`src/rtl/pipe_arb_pkg.sv`:
```
// pipe_arb_pkg: shared state encoding, data width and default contention limit for the dmem arbiter
package pipe_arb_pkg;
  typedef enum logic [1:0] {CPU_OWN = 2'd0, DBG_SLOT = 2'd1, LOCK = 2'd2} arb_state_t;
  localparam int DATA_W = 32;
  localparam int STARVE_LIMIT_DEF = 4;
endpackage

```
`src/rtl/pipe_arb_starve_ctr.sv`:
```
// pipe_arb_starve_ctr: saturating 8-bit contention counter with clear and terminal-count flag
module pipe_arb_starve_ctr
  import pipe_arb_pkg::*;
#(
  parameter int LIMIT = STARVE_LIMIT_DEF
) (
  input  logic clock,
  input  logic resetn,
  input  logic i_inc,
  input  logic i_clr,
  output logic o_tc
);
  logic [7:0] r_cnt;
  always_ff @(posedge clock or negedge resetn)
    if (!resetn) r_cnt <= '0;
    else if (i_clr) r_cnt <= '0;
    else if (i_inc && r_cnt != 8'hFF) r_cnt <= r_cnt + 8'd1;
  assign o_tc = r_cnt == 8'(LIMIT - 1);
endmodule

```
`src/rtl/pipe_dmem_arbiter.sv`:
```
// pipe_dmem_arbiter: shares the data RAM between the MEM stage and a debug port, stealing a stall slot after contention.
// Optional debug bus lock (dbg_lock input, LOCK state) enabled by PIPE_DMEM_ARB_LOCK_EN.
module pipe_dmem_arbiter
  import pipe_arb_pkg::*;
#(
  parameter int ADDR_W       = 5,
  parameter int STARVE_LIMIT = STARVE_LIMIT_DEF
) (
  input  logic              clock,
  input  logic              resetn,
`ifdef PIPE_DMEM_ARB_LOCK_EN
  input  logic              dbg_lock,
`endif
  input  logic              cpu_req,
  input  logic              cpu_we,
  input  logic [31:0]       cpu_addr,
  input  logic [DATA_W-1:0] cpu_wdata,
  output logic [DATA_W-1:0] cpu_rdata,
  output logic              cpu_stall,
  input  logic              dbg_req,
  input  logic              dbg_we,
  input  logic [ADDR_W-1:0] dbg_addr,
  input  logic [DATA_W-1:0] dbg_wdata,
  output logic [DATA_W-1:0] dbg_rdata,
  output logic              dbg_ack,
  output logic              ram_we,
  output logic [ADDR_W-1:0] ram_addr,
  output logic [DATA_W-1:0] ram_wdata,
  input  logic [DATA_W-1:0] ram_rdata,
  output logic [15:0]       dbg_grant_cnt
);
  arb_state_t  r_state, w_next;
  logic        w_contend, w_tc, w_dbg_own, w_unused_addr;
  logic [15:0] r_grant;
  assign w_contend = (r_state == CPU_OWN) && cpu_req && dbg_req;
  // Debug owns the RAM in any stolen/locked state, or whenever the CPU is idle
  assign w_dbg_own = (r_state != CPU_OWN) || !cpu_req;
  assign cpu_stall = r_state != CPU_OWN;
  assign dbg_ack   = resetn && dbg_req && w_dbg_own;
  assign ram_we    = resetn && (w_dbg_own ? (dbg_we && dbg_req) : cpu_we);
  assign ram_addr  = w_dbg_own ? dbg_addr : cpu_addr[ADDR_W+1:2];
  assign ram_wdata = w_dbg_own ? dbg_wdata : cpu_wdata;
  assign cpu_rdata = ram_rdata;
  assign dbg_rdata = ram_rdata;
  assign dbg_grant_cnt = r_grant;
  assign w_unused_addr = ^{cpu_addr[31:ADDR_W+2], cpu_addr[1:0]};
  pipe_arb_starve_ctr #(.LIMIT(STARVE_LIMIT)) u_starve (
    .clock (clock),
    .resetn(resetn),
    .i_inc (w_contend),
    .i_clr (!w_contend || w_tc),
    .o_tc  (w_tc)
  );
  always_comb begin
`ifdef PIPE_DMEM_ARB_LOCK_EN
    w_next = ((dbg_ack || r_state == LOCK) && dbg_lock) ? LOCK :
             (w_contend && w_tc) ? DBG_SLOT : CPU_OWN;
`else
    w_next = (w_contend && w_tc) ? DBG_SLOT : CPU_OWN;
`endif
  end
  always_ff @(posedge clock or negedge resetn)
    if (!resetn) begin
      r_state <= CPU_OWN;
      r_grant <= '0;
    end else begin
      r_state <= w_next;
      if (dbg_ack) r_grant <= r_grant + 16'd1;
    end
endmodule
```
`config.mk`:
```
export PLATFORM = asap7
export DESIGN_NAME = pipe_dmem_arbiter
export DESIGN_NICKNAME = d
export VERILOG_FILES = /design/src/rtl/pipe_arb_pkg.sv /design/src/rtl/pipe_arb_starve_ctr.sv /design/src/rtl/pipe_dmem_arbiter.sv
export SDC_FILE = /design/constraint.sdc
export NUM_CORES = 1
export LEC_CHECK = 0
export ABC_AREA = 1
export BUFFER_PORTS_ARGS = -buffer_cell BUFx2_ASAP7_75t_R
export CAP_MARGIN = 5
export CELL_PAD_IN_SITES_DETAIL_PLACEMENT = 2
export CELL_PAD_IN_SITES_GLOBAL_PLACEMENT = 2
export CORE_MARGIN = 1
export CORE_UTILIZATION = 21
export CORNER = BC
export CTS_CLUSTER_SIZE = 25
export DETAILED_ROUTE_END_ITERATION = 16
export GPL_TIMING_DRIVEN = 0
export PLACE_DENSITY_LB_ADDON = 0.15
export SYNTH_ARGS = -nofsm -noshare
export SYNTH_HDL_FRONTEND = slang
export SYNTH_SLANG_ARGS = --single-unit
```
`constraint.sdc`:
```
# times in ps, capacitances in fF
create_clock -name clock -period 280 [get_ports clock]
set_input_delay 42 -clock clock [delete_from_list [all_inputs] [get_ports clock]]
set_output_delay 42 -clock clock [all_outputs]
set_load 10 [all_outputs]
```
==> summary.txt, run 1 <==
Flow run
  – Maxcap violations: 0

CTS
  – Hold buffers post-CTS: 0
  – H-tree Lvls: 1
  – Clock buffer depth: 2
  – Reg clk slew, reported paths: 20 ps
  – CTS tree: built
  – # Post-CTS Setup Buffers: 0
  – CTS resizes: 0
  – Cts bufs inserted: 3
  – Number of clock sinks: 25
  – Worst-Skew Late Latency: 41 ps
  – Root Buffer: BUFx4

Final layout
  – Nets: 672
  – Inserted Diodes: 0
  – Reg area: 9.48 um2
  – FILL cells: 1,064
  – Area Overhead vs Synth: 54.5%
  – Finished Cell Area: 52.9 um2
  – Combined area of the multi-input logic cells: 18.0 um2
  – Share of cells above drive strength 1: 58.8%

Critical path
  – Kind of end point of the critical path: output port
  – Crit path buf inv count: 3
  – Critical Path Fanout Max: 10
  – Reg2Reg Capture Point: dbg_grant_cnt[9]
  – Slowest CP cell: DFFASRHQNx1
  – CP cell instances: NAND2x1 -> BUFx2 -> BUFx2 -> AO21x1 -> BUFx2
  – Crit-path leading delay family: buffers and inverters
  – Reg2Reg Setup Slack: 105 ps
  – CP peak stage delay: 52 ps
  – Most used cell, CP: BUFx2
  – Critical path data required time: 238 ps
  – Worst setup path category: flip-flop to output port
  – Worst setup SP type: flip-flop
  – CP Data Arrival Time: 221 ps
  – Reg2reg path depth: 5
  – Worst r2r src: dbg_grant_cnt[4]

Global route
  – Grt ovf: 0
  – Vias in the first global route: 3,571
  – Pin count of the biggest net entering global routing: 28
  – Gr usage total: 6.47%
  – First-pass GRT wire length: 1.80 mm

Drt
  – DRT iter0 DRCs: 38
  – DRT M2 WL: 438 um
  – M4 wire length: 186 um
  – Vias/cell: 5.45
  – Via Count: 3,411
  – M3 wire length: 499 um
  – Avg WL per Cell: 2.00 um
  – Post-route ant nets: 0
  – DR pass1 iterations: 2
  – Final wirelength: 1.25 mm
  – Drt drc: 0

Place
  – Dpl cell area: 52.5 um2
  – Placer Congestion: 0.570
  – IO Port Bufs: 199
  – DP Wirelength: 1.11 mm

Logic synthesis
  – Area contributors post-synth: DFFASRHQNx1 (28%), BUFx2 (16%), AND3x1 (11%)
  – Synth warnings: 1
  – Mapped Cells: 305
  – Post-Syn Area: 34.2 um2
  – Yosys reg bits: 25
  – Yosys top cell area share: 27.7%
  – Count of cell types in the netlist: 28
  – Register area share after synthesis: 27.7%
  – Leading area contributor after synthesis: DFFASRHQNx1
  – Syn_area_per_cell: 0.112 um2

Timing
  – Final hold vios: 0
  – Fmax: 3800 MHz
  – Final Skew: 2.42 ps
  – RSZ-0062 raised after global routing: false
  – Minimum clock period: 263 ps
  – Tcrit/Tclk final: 94.1%
  – Final Max Slew Viols: 0
  – Slew headroom: 72.0%
  – # setup viols final: 0
  – Slew @ Worst Pin: 89.7 ps
  – Setup_tns: 0 ps

Floorplan
  – Die ar.: 218 um2
  – Row cnt: 47
  – Die H: 14.8 um
  – Core Box Area: 162 um2
  – IO Pins: 259
  – Die width: 14.8 um
  – Initial core utilization: 21.2%

Min path
  – Hold WC Path Type: input port to asynchronous set/reset pin

Power and ir drop
  – Leakage power: 28.7 nW
  – Maximum vdd drop: 2.21 mV
  – PwrDens: 13,300 nW/um2

Run status
  – Status: complete, no violations
## metal layers
metal | track usage, % | share of wire [%]
M2 | 13.5 | 35
M3 | 12.1 | 40
M4 | 2.68 | 15
M5 | 3.63 | 9.9
M6 | 0 | 0
M7 | 0 | 0
## area by class of cell
cell class,instances,area share (%)
multi-input cells,177,33.9
repair buffers,199,27.4
flip-flops and latches,25,17.9
plain buffers,77,10.6
well taps,94,5.18
inverters,25,2.15
tie cells,25,2.07
clock buffers,4,0.716
## state kept, by name, indices dropped and copies added, names as in the netlist
name	count
dbg_grant_cnt	16
u_starve.r_cnt	8
r_state	1
## how the worst max path moves through the flow
stage	from	endpoint	depth (start not counted)
after floorplan	r_state[0]	ram_wdata[11]	4
after global placement	resetn	dbg_ack	5
after detailed placement	resetn	dbg_ack	5
after CTS	r_state[0]	ram_wdata[24]	5
after global routing	r_state[0]	ram_wdata[24]	5
final	r_state[0]	ram_wdata[24]	5
## where the power goes
| part | internal (mW) | switching, mW | total [mW] | leakage (nW) |
|---|---|---|---|---|
| logic | 0.158 | 0.310 | 0.468 | 25.7 |
| clock network | 0.0305 | 0.0416 | 0.0721 | 0.272 |
| registers | 0.132 | 0.0343 | 0.166 | 2.73 |
| total | 0.320 | 0.386 | 0.706 | 28.7 |
## per-stage QoR
| stage | util, % | power [mW] | setup slack [ps] | instances | hold WS, ps |
|---|---|---|---|---|---|
| 2_1_floorplan | - | 0.531 | 76.9 | 329 | 25.1 |
| 3_3_place_gp | 32.5 | 0.640 | 57.6 | 622 | 43.4 |
| 4_1_cts | 32.7 | 0.715 | 13.8 | 626 | 13.0 |
| 3_5_place_dp | 32.5 | 0.642 | 57.2 | 622 | 43.4 |
| 5_1_grt | 32.7 | 0.731 | 6.91 | 626 | 10.7 |
| 6_report | 32.7 | 0.706 | 16.5 | 626 | 10.0 |
## placed cells by master, fill, tap and decap left out, drive strengths merged
master and instances:
TIEHI 25, INV 25, AOI21 3, NOR2 25, AND3 43, OA211 1, OR4 1, DFFASRHQN 25
XNOR2 2, OA21 2, AOI22 1, NAND2 25, XOR2 14, BUF 280, AND2 5, NAND3 1
AO21 41, NOR3 2, OAI21 10, AND4 1
## synth_stat cells, drive strengths merged
master / n
AOI22: 1
AND3: 43
AO21: 41
OAI21: 10
BUF: 77
XNOR2: 2
OA21: 2
INV: 25
NOR2: 25
TIEHI: 1
DFFASRHQN: 25
OR4: 1
OA211: 1
AND4: 1
AND2: 5
NAND3: 1
AOI21: 3
XOR2: 14
NAND2: 25
NOR3: 2
## logic make-up after synthesis
| group | after synthesis | synth area share, % |
|---|---|---|
| AOI/OAI and AO/OA | 58 | 16.3 |
| and+or+nand+nor | 103 | 28.7 |
| xor gates and xnor gates | 16 | 7.54 |
| DFF | 25 | 27.7 |
| other | 1 | 0.128 |
| buffers and inverters | 102 | 19.8 |
Note: power is estimated with default switching activity, not from simulation.
==> inputs of run 2 (changes only) <==
- CTS_BUF_LIST: unset -> BUFx8_ASAP7_75t_R
==> summary.txt, run 2 (synthesis results as in run 1) <==
Run status
  – Status: complete, no violations

Final layout
  – Nets: 672
  – FILL cells: 1,061
  – Area Overhead vs Synth: 55.1%
  – Most common cell after layout, fill and taps aside: BUFx2
  – Final design utilization: 32.8%
  – Most frequent cells in the layout: BUFx2 (275), AND3x1 (43), AO21x1 (41), DFFASRHQNx1 (25), TIEHIx1 (25)
  – Share of cells above drive strength 1: 58.6%
  – Finished Layout Cells: 626
  – Max FFs per register: 16
  – Inserted Diodes: 0

Floorplan
  – Die ar.: 218 um2
  – Die H: 14.8 um
  – Core Box Area: 162 um2
  – Initial core utilization: 21.2%
  – Row cnt: 47
  – Die width: 14.8 um
  – IO Pins: 259

Place
  – Post-Place Cells: 622
  – Pre-CTS setup slack: 57.2 ps
  – DP Wirelength: 1.11 mm
  – IO Port Bufs: 199
  – Placer Congestion: 0.570

Drt
  – Drt drc: 0
  – Via Count: 3,418
  – Avg WL per Cell: 2.00 um
  – Final wirelength: 1.25 mm
  – DR pass1 iterations: 2
  – M3 wire length: 501 um
  – DRT M2 WL: 441 um
  – M4 wire length: 184 um
  – Post-route ant nets: 0
  – DRT iter0 DRCs: 34
  – Vias/cell: 5.46

Global route
  – Grt ovf: 0
  – Pin count of the biggest net entering global routing: 28
  – Gr usage total: 6.48%
  – Vias in the first global route: 3,569
  – First-pass GRT wire length: 1.80 mm

Timing
  – Final Max Slew Viols: 0
  – Tcrit/Tclk final: 91.5%
  – Fmax: 3900 MHz
  – Minimum clock period: 256 ps
  – Slew @ Worst Pin: 90.1 ps
  – Worst setup margin: 23.8 ps
  – Slew headroom: 71.9%
  – RSZ-0062 raised after global routing: false
  – # setup viols final: 0
  – Setup_tns: 0 ps
  – Final Skew: 2.11 ps
  – Final hold vios: 0

Critical path
  – CP peak stage delay: 50 ps
  – Most used cell, CP: BUFx2
  – CP cell instances: NAND2x1 -> BUFx2 -> BUFx2 -> AO21x1 -> BUFx2
  – Worst setup path category: flip-flop to output port
  – Critical path data required time: 238 ps
  – Critical Path Fanout Max: 10
  – Kind of end point of the critical path: output port
  – Slowest CP cell: DFFASRHQNx1
  – Worst setup SP type: flip-flop
  – CP Data Arrival Time: 214 ps

CTS
  – CTS resizes: 0
  – H-tree Lvls: 1
  – Reg clk slew, reported paths: 14 ps
  – Clock buffer depth: 2
  – CTS tree: built
  – Root Buffer: BUFx8
  – Worst-Skew Late Latency: 36 ps
  – Cts bufs inserted: 3
  – Hold buffers post-CTS: 0
  – # Post-CTS Setup Buffers: 0
  – Number of clock sinks: 25

Power and ir drop
  – Pwr Total: 728 uW
  – PwrDens: 13,700 nW/um2
  – Leakage power: 28.9 nW
  – Maximum vdd drop: 3.16 mV

Min path
  – Hold WC Path Type: input port to asynchronous set/reset pin

Flow run
  – Maxcap violations: 0
-- run 2: cell type report --
class	count	area [um2]	share of cell area [%]
multi-input cells	177	18.0	33.8
repair buffers	199	14.5	27.3
flip-flops and latches	25	9.48	17.8
plain buffers	77	5.63	10.6
well taps	94	2.74	5.16
inverters	25	1.14	2.14
tie cells	25	1.09	2.06
clock buffers	3	0.525	0.988
clock inverters	1	0.0437	0.0823
-- run 2: layer usage --
metal	track usage, %	vias up	share of wire [%]
M7	0	-	0
M6	0	0	0
M5	3.52	0	9.9
M4	2.79	117	15
M3	12.1	257	40
M2	13.6	1696	35
M1	-	1348	-
-- run 2: final timing paths --
path | start | end | slack (ps) | depth (start not counted)
worst min-delay path | resetn | dbg_grant_cnt[9] | 17 | 1
worst max register to register | dbg_grant_cnt[0] | dbg_grant_cnt[9] | 105 | 5
worst max-delay path | r_state[0] | ram_wdata[24] | 24 | 5
max in group asynchronous | resetn | dbg_grant_cnt[12] | 242 | 1
worst min register to register | dbg_grant_cnt[10] | dbg_grant_cnt[10] | 43 | 1
min in group clock | cpu_req | r_state[0] | 35 | 3
-- run 2: worst max-delay path, delay by kind of cell, from the launching register on --
family / cells / cell delay [ps]
DFF: 1 / 50
AOI/OAI and AO/OA: 1 / 18
buffers and inverters: 3 / 82
and+or+nand+nor: 1 / 25
-- run 2: report_power, final --
group	internal, mW	leakage (nW)	switching, mW
registers	0.133	2.73	0.0342
logic	0.158	25.7	0.311
clock network	0.0497	0.473	0.0430
-- run 2: through the flow --
step / instance area, um2 / hold WS [ps]
3_3_place_gp: 52.5 / 43.4
6_report: 53.1 / 16.9
4_1_cts: 53.1 / 20.3
3_5_place_dp: 52.5 / 43.4
5_1_grt: 53.1 / 18.4
2_1_floorplan: 35.3 / 25.1
==> inputs of run 3 (changes only) <==
- ABC_AREA: 1 -> 0
- CORE_UTILIZATION: 21 -> 20
==> summary.txt, run 3 <==
Run status
  – Status: complete, no violations

Power and ir drop
  – Sw Ratio: 51.7%
  – Combinational power share: 61.4%
  – Maximum vdd drop: 4.67 mV
  – Leakage power: 26.7 nW
  – Clock power frac: 15.4%
  – PwrDens: 12,900 nW/um2
  – Cell Int Power: 312 uW
  – Seq pwr share: 23.2%
  – Switching pwr: 333 uW

Min path
  – Hold WC Path Type: input port to asynchronous set/reset pin

Critical path
  – Kind of end point of the critical path: output port
  – Worst setup SP type: flip-flop
  – CP Data Arrival Time: 212 ps
  – Worst setup path category: flip-flop to output port
  – Critical path data required time: 238 ps
  – Critical Path Fanout Max: 10

Logic synthesis
  – Area contributors post-synth: DFFASRHQNx1 (31%), BUFx2 (18%), AND3x1 (12%)
  – Post-Syn Area: 31.0 um2
  – Synth warnings: 1
  – Most frequent cell after synthesis: BUFx2
  – Count of cell types in the netlist: 24
  – Register area share after synthesis: 30.5%
  – Commonest cells post-synth: BUFx2 (77), AND3x1 (41), AO21x1 (41)
  – Leading area contributor after synthesis: DFFASRHQNx1
  – Yosys top cell area share: 30.5%
  – Mapped Cells: 273
  – Prevailing post-synth register cell: DFFASRHQNx1
  – Yosys reg bits: 25
  – Share of flip-flops with an asynchronous set or reset: 100%
  – Syn_area_per_cell: 0.114 um2

CTS
  – Clock buffer depth: 2
  – Root Buffer: BUFx8
  – Number of clock sinks: 25
  – Hold buffers post-CTS: 0
  – Worst-Skew Late Latency: 36 ps
  – CTS resizes: 0
  – H-tree Lvls: 1
  – Reg clk slew, reported paths: 15 ps
  – CTS tree: built
  – # Post-CTS Setup Buffers: 0
  – Cts bufs inserted: 3

Drt
  – Vias/cell: 5.76
  – DRT iter0 DRCs: 68
  – Drt drc: 0
  – Post-route ant nets: 0
  – Via Count: 3,398
  – DR pass1 iterations: 3
  – Avg WL per Cell: 2.05 um
  – Final wirelength: 1.21 mm

Timing
  – Minimum hold slack: 15.6 ps
  – Final hold vios: 0
  – Slew @ Worst Pin: 95.6 ps
  – Minimum clock period: 254 ps
  – Worst setup margin: 26.4 ps
  – # setup viols final: 0
  – Fmax: 3940 MHz
  – Slew headroom: 70.1%
  – Final Max Slew Viols: 0
  – RSZ-0062 raised after global routing: false
  – Final Skew: 1.74 ps
  – Tcrit/Tclk final: 90.6%
  – Setup_tns: 0 ps

Place
  – Pre-CTS setup slack: 53.0 ps
  – IO Port Bufs: 199
  – Dpl cell area: 49.2 um2
  – Post-Place Cells: 586
  – DP Wirelength: 1.06 mm
  – Placer Congestion: 0.557

Final layout
  – Combined area of the multi-input logic cells: 14.9 um2
  – FILL cells: 1,001
  – Area Overhead vs Synth: 60.6%
  – Reg area: 9.48 um2
  – Max FFs per register: 16
  – Finished Cell Area: 49.8 um2
  – Most frequent cells in the layout: BUFx2 (276), AND3x1 (41), AO21x1 (41), DFFASRHQNx1 (25), TIEHIx1 (25)
  – Inserted Diodes: 0
  – Nets: 640
  – Finished Layout Cells: 590
  – Share of cells above drive strength 1: 60.2%
  – Most common cell after layout, fill and taps aside: BUFx2

Global route
  – Gr usage total: 6.77%
  – Vias in the first global route: 3,376
  – First-pass GRT wire length: 1.82 mm
  – Grt ovf: 0
  – Pin count of the biggest net entering global routing: 28

Floorplan
  – Die H: 14.5 um
  – Die ar.: 209 um2
  – Initial core utilization: 20.6%
  – Die width: 14.5 um
  – Core Box Area: 151 um2
  – Row cnt: 45
  – IO Pins: 259

Flow run
  – Maxcap violations: 0
run 3: cell families after synthesis:
group | count (synthesis) | synth area share (%)
compound gates | 49 | 14.5
xor+xnor | 15 | 7.99
buf+inv | 99 | 21.3
flops | 25 | 30.5
other cells | 1 | 0.141
simple gates | 84 | 25.5
run 3: worst paths after layout:
kind / cells after the start / startpoint / slack [ps] / to
min reg2reg: 2 / dbg_grant_cnt[15] / 42 / dbg_grant_cnt[15]
min in group clock: 2 / dbg_req / 21 / r_state[0]
max reg2reg: 5 / r_state[0] / 92 / dbg_grant_cnt[10]
max in group asynchronous: 1 / resetn / 241 / r_state[0]
max: 5 / r_state[0] / 26 / ram_wdata[2]
min: 1 / resetn / 16 / dbg_grant_cnt[8]
run 3: final cells by class:
cell class	count	share of cell area (%)
multi-input combinational	148	29.9
timing repair buffer	199	29.1
sequential	25	19.0
buffer	78	11.4
tap	90	5.27
tie	25	2.19
inverter	21	1.84
clock buffer	3	1.05
clock inverter	1	0.176
run 3: metrics by stage:
stage | utilization (%) | power, mW
after global routing | 33.0 | 0.665
after floorplan | - | 0.448
after detailed placement | 32.6 | 0.552
after CTS | 33.0 | 0.651
final | 33.0 | 0.645
after global placement | 32.6 | 0.550
run 3: metal layers:
metal  wire [um]  GRT usage, %
M7             0             0
M5           116          3.38
M4           139          3.06
M6             0             0
M3           490          12.4
M2           464          14.5
run 3: critical path, stage by stage (launching register included):
cell and delay [ps]:
DFFASRHQNx1 57, BUFx2 30, BUFx2 28, AND3x1 21, AO21x1 11, BUFx2 25
run 3: power by group through the flow:
| stage | clock network [mW] | logic (mW) | registers (mW) |
|---|---|---|---|
| 2_1_floorplan | 0 | 0.299 | 0.149 |
| 3_3_place_gp | 0 | 0.397 | 0.153 |
| 3_5_place_dp | 0 | 0.399 | 0.153 |
| 4_1_cts | 0.101 | 0.400 | 0.151 |
| 5_1_grt | 0.104 | 0.408 | 0.153 |
| 6_report | 0.0990 | 0.396 | 0.150 |
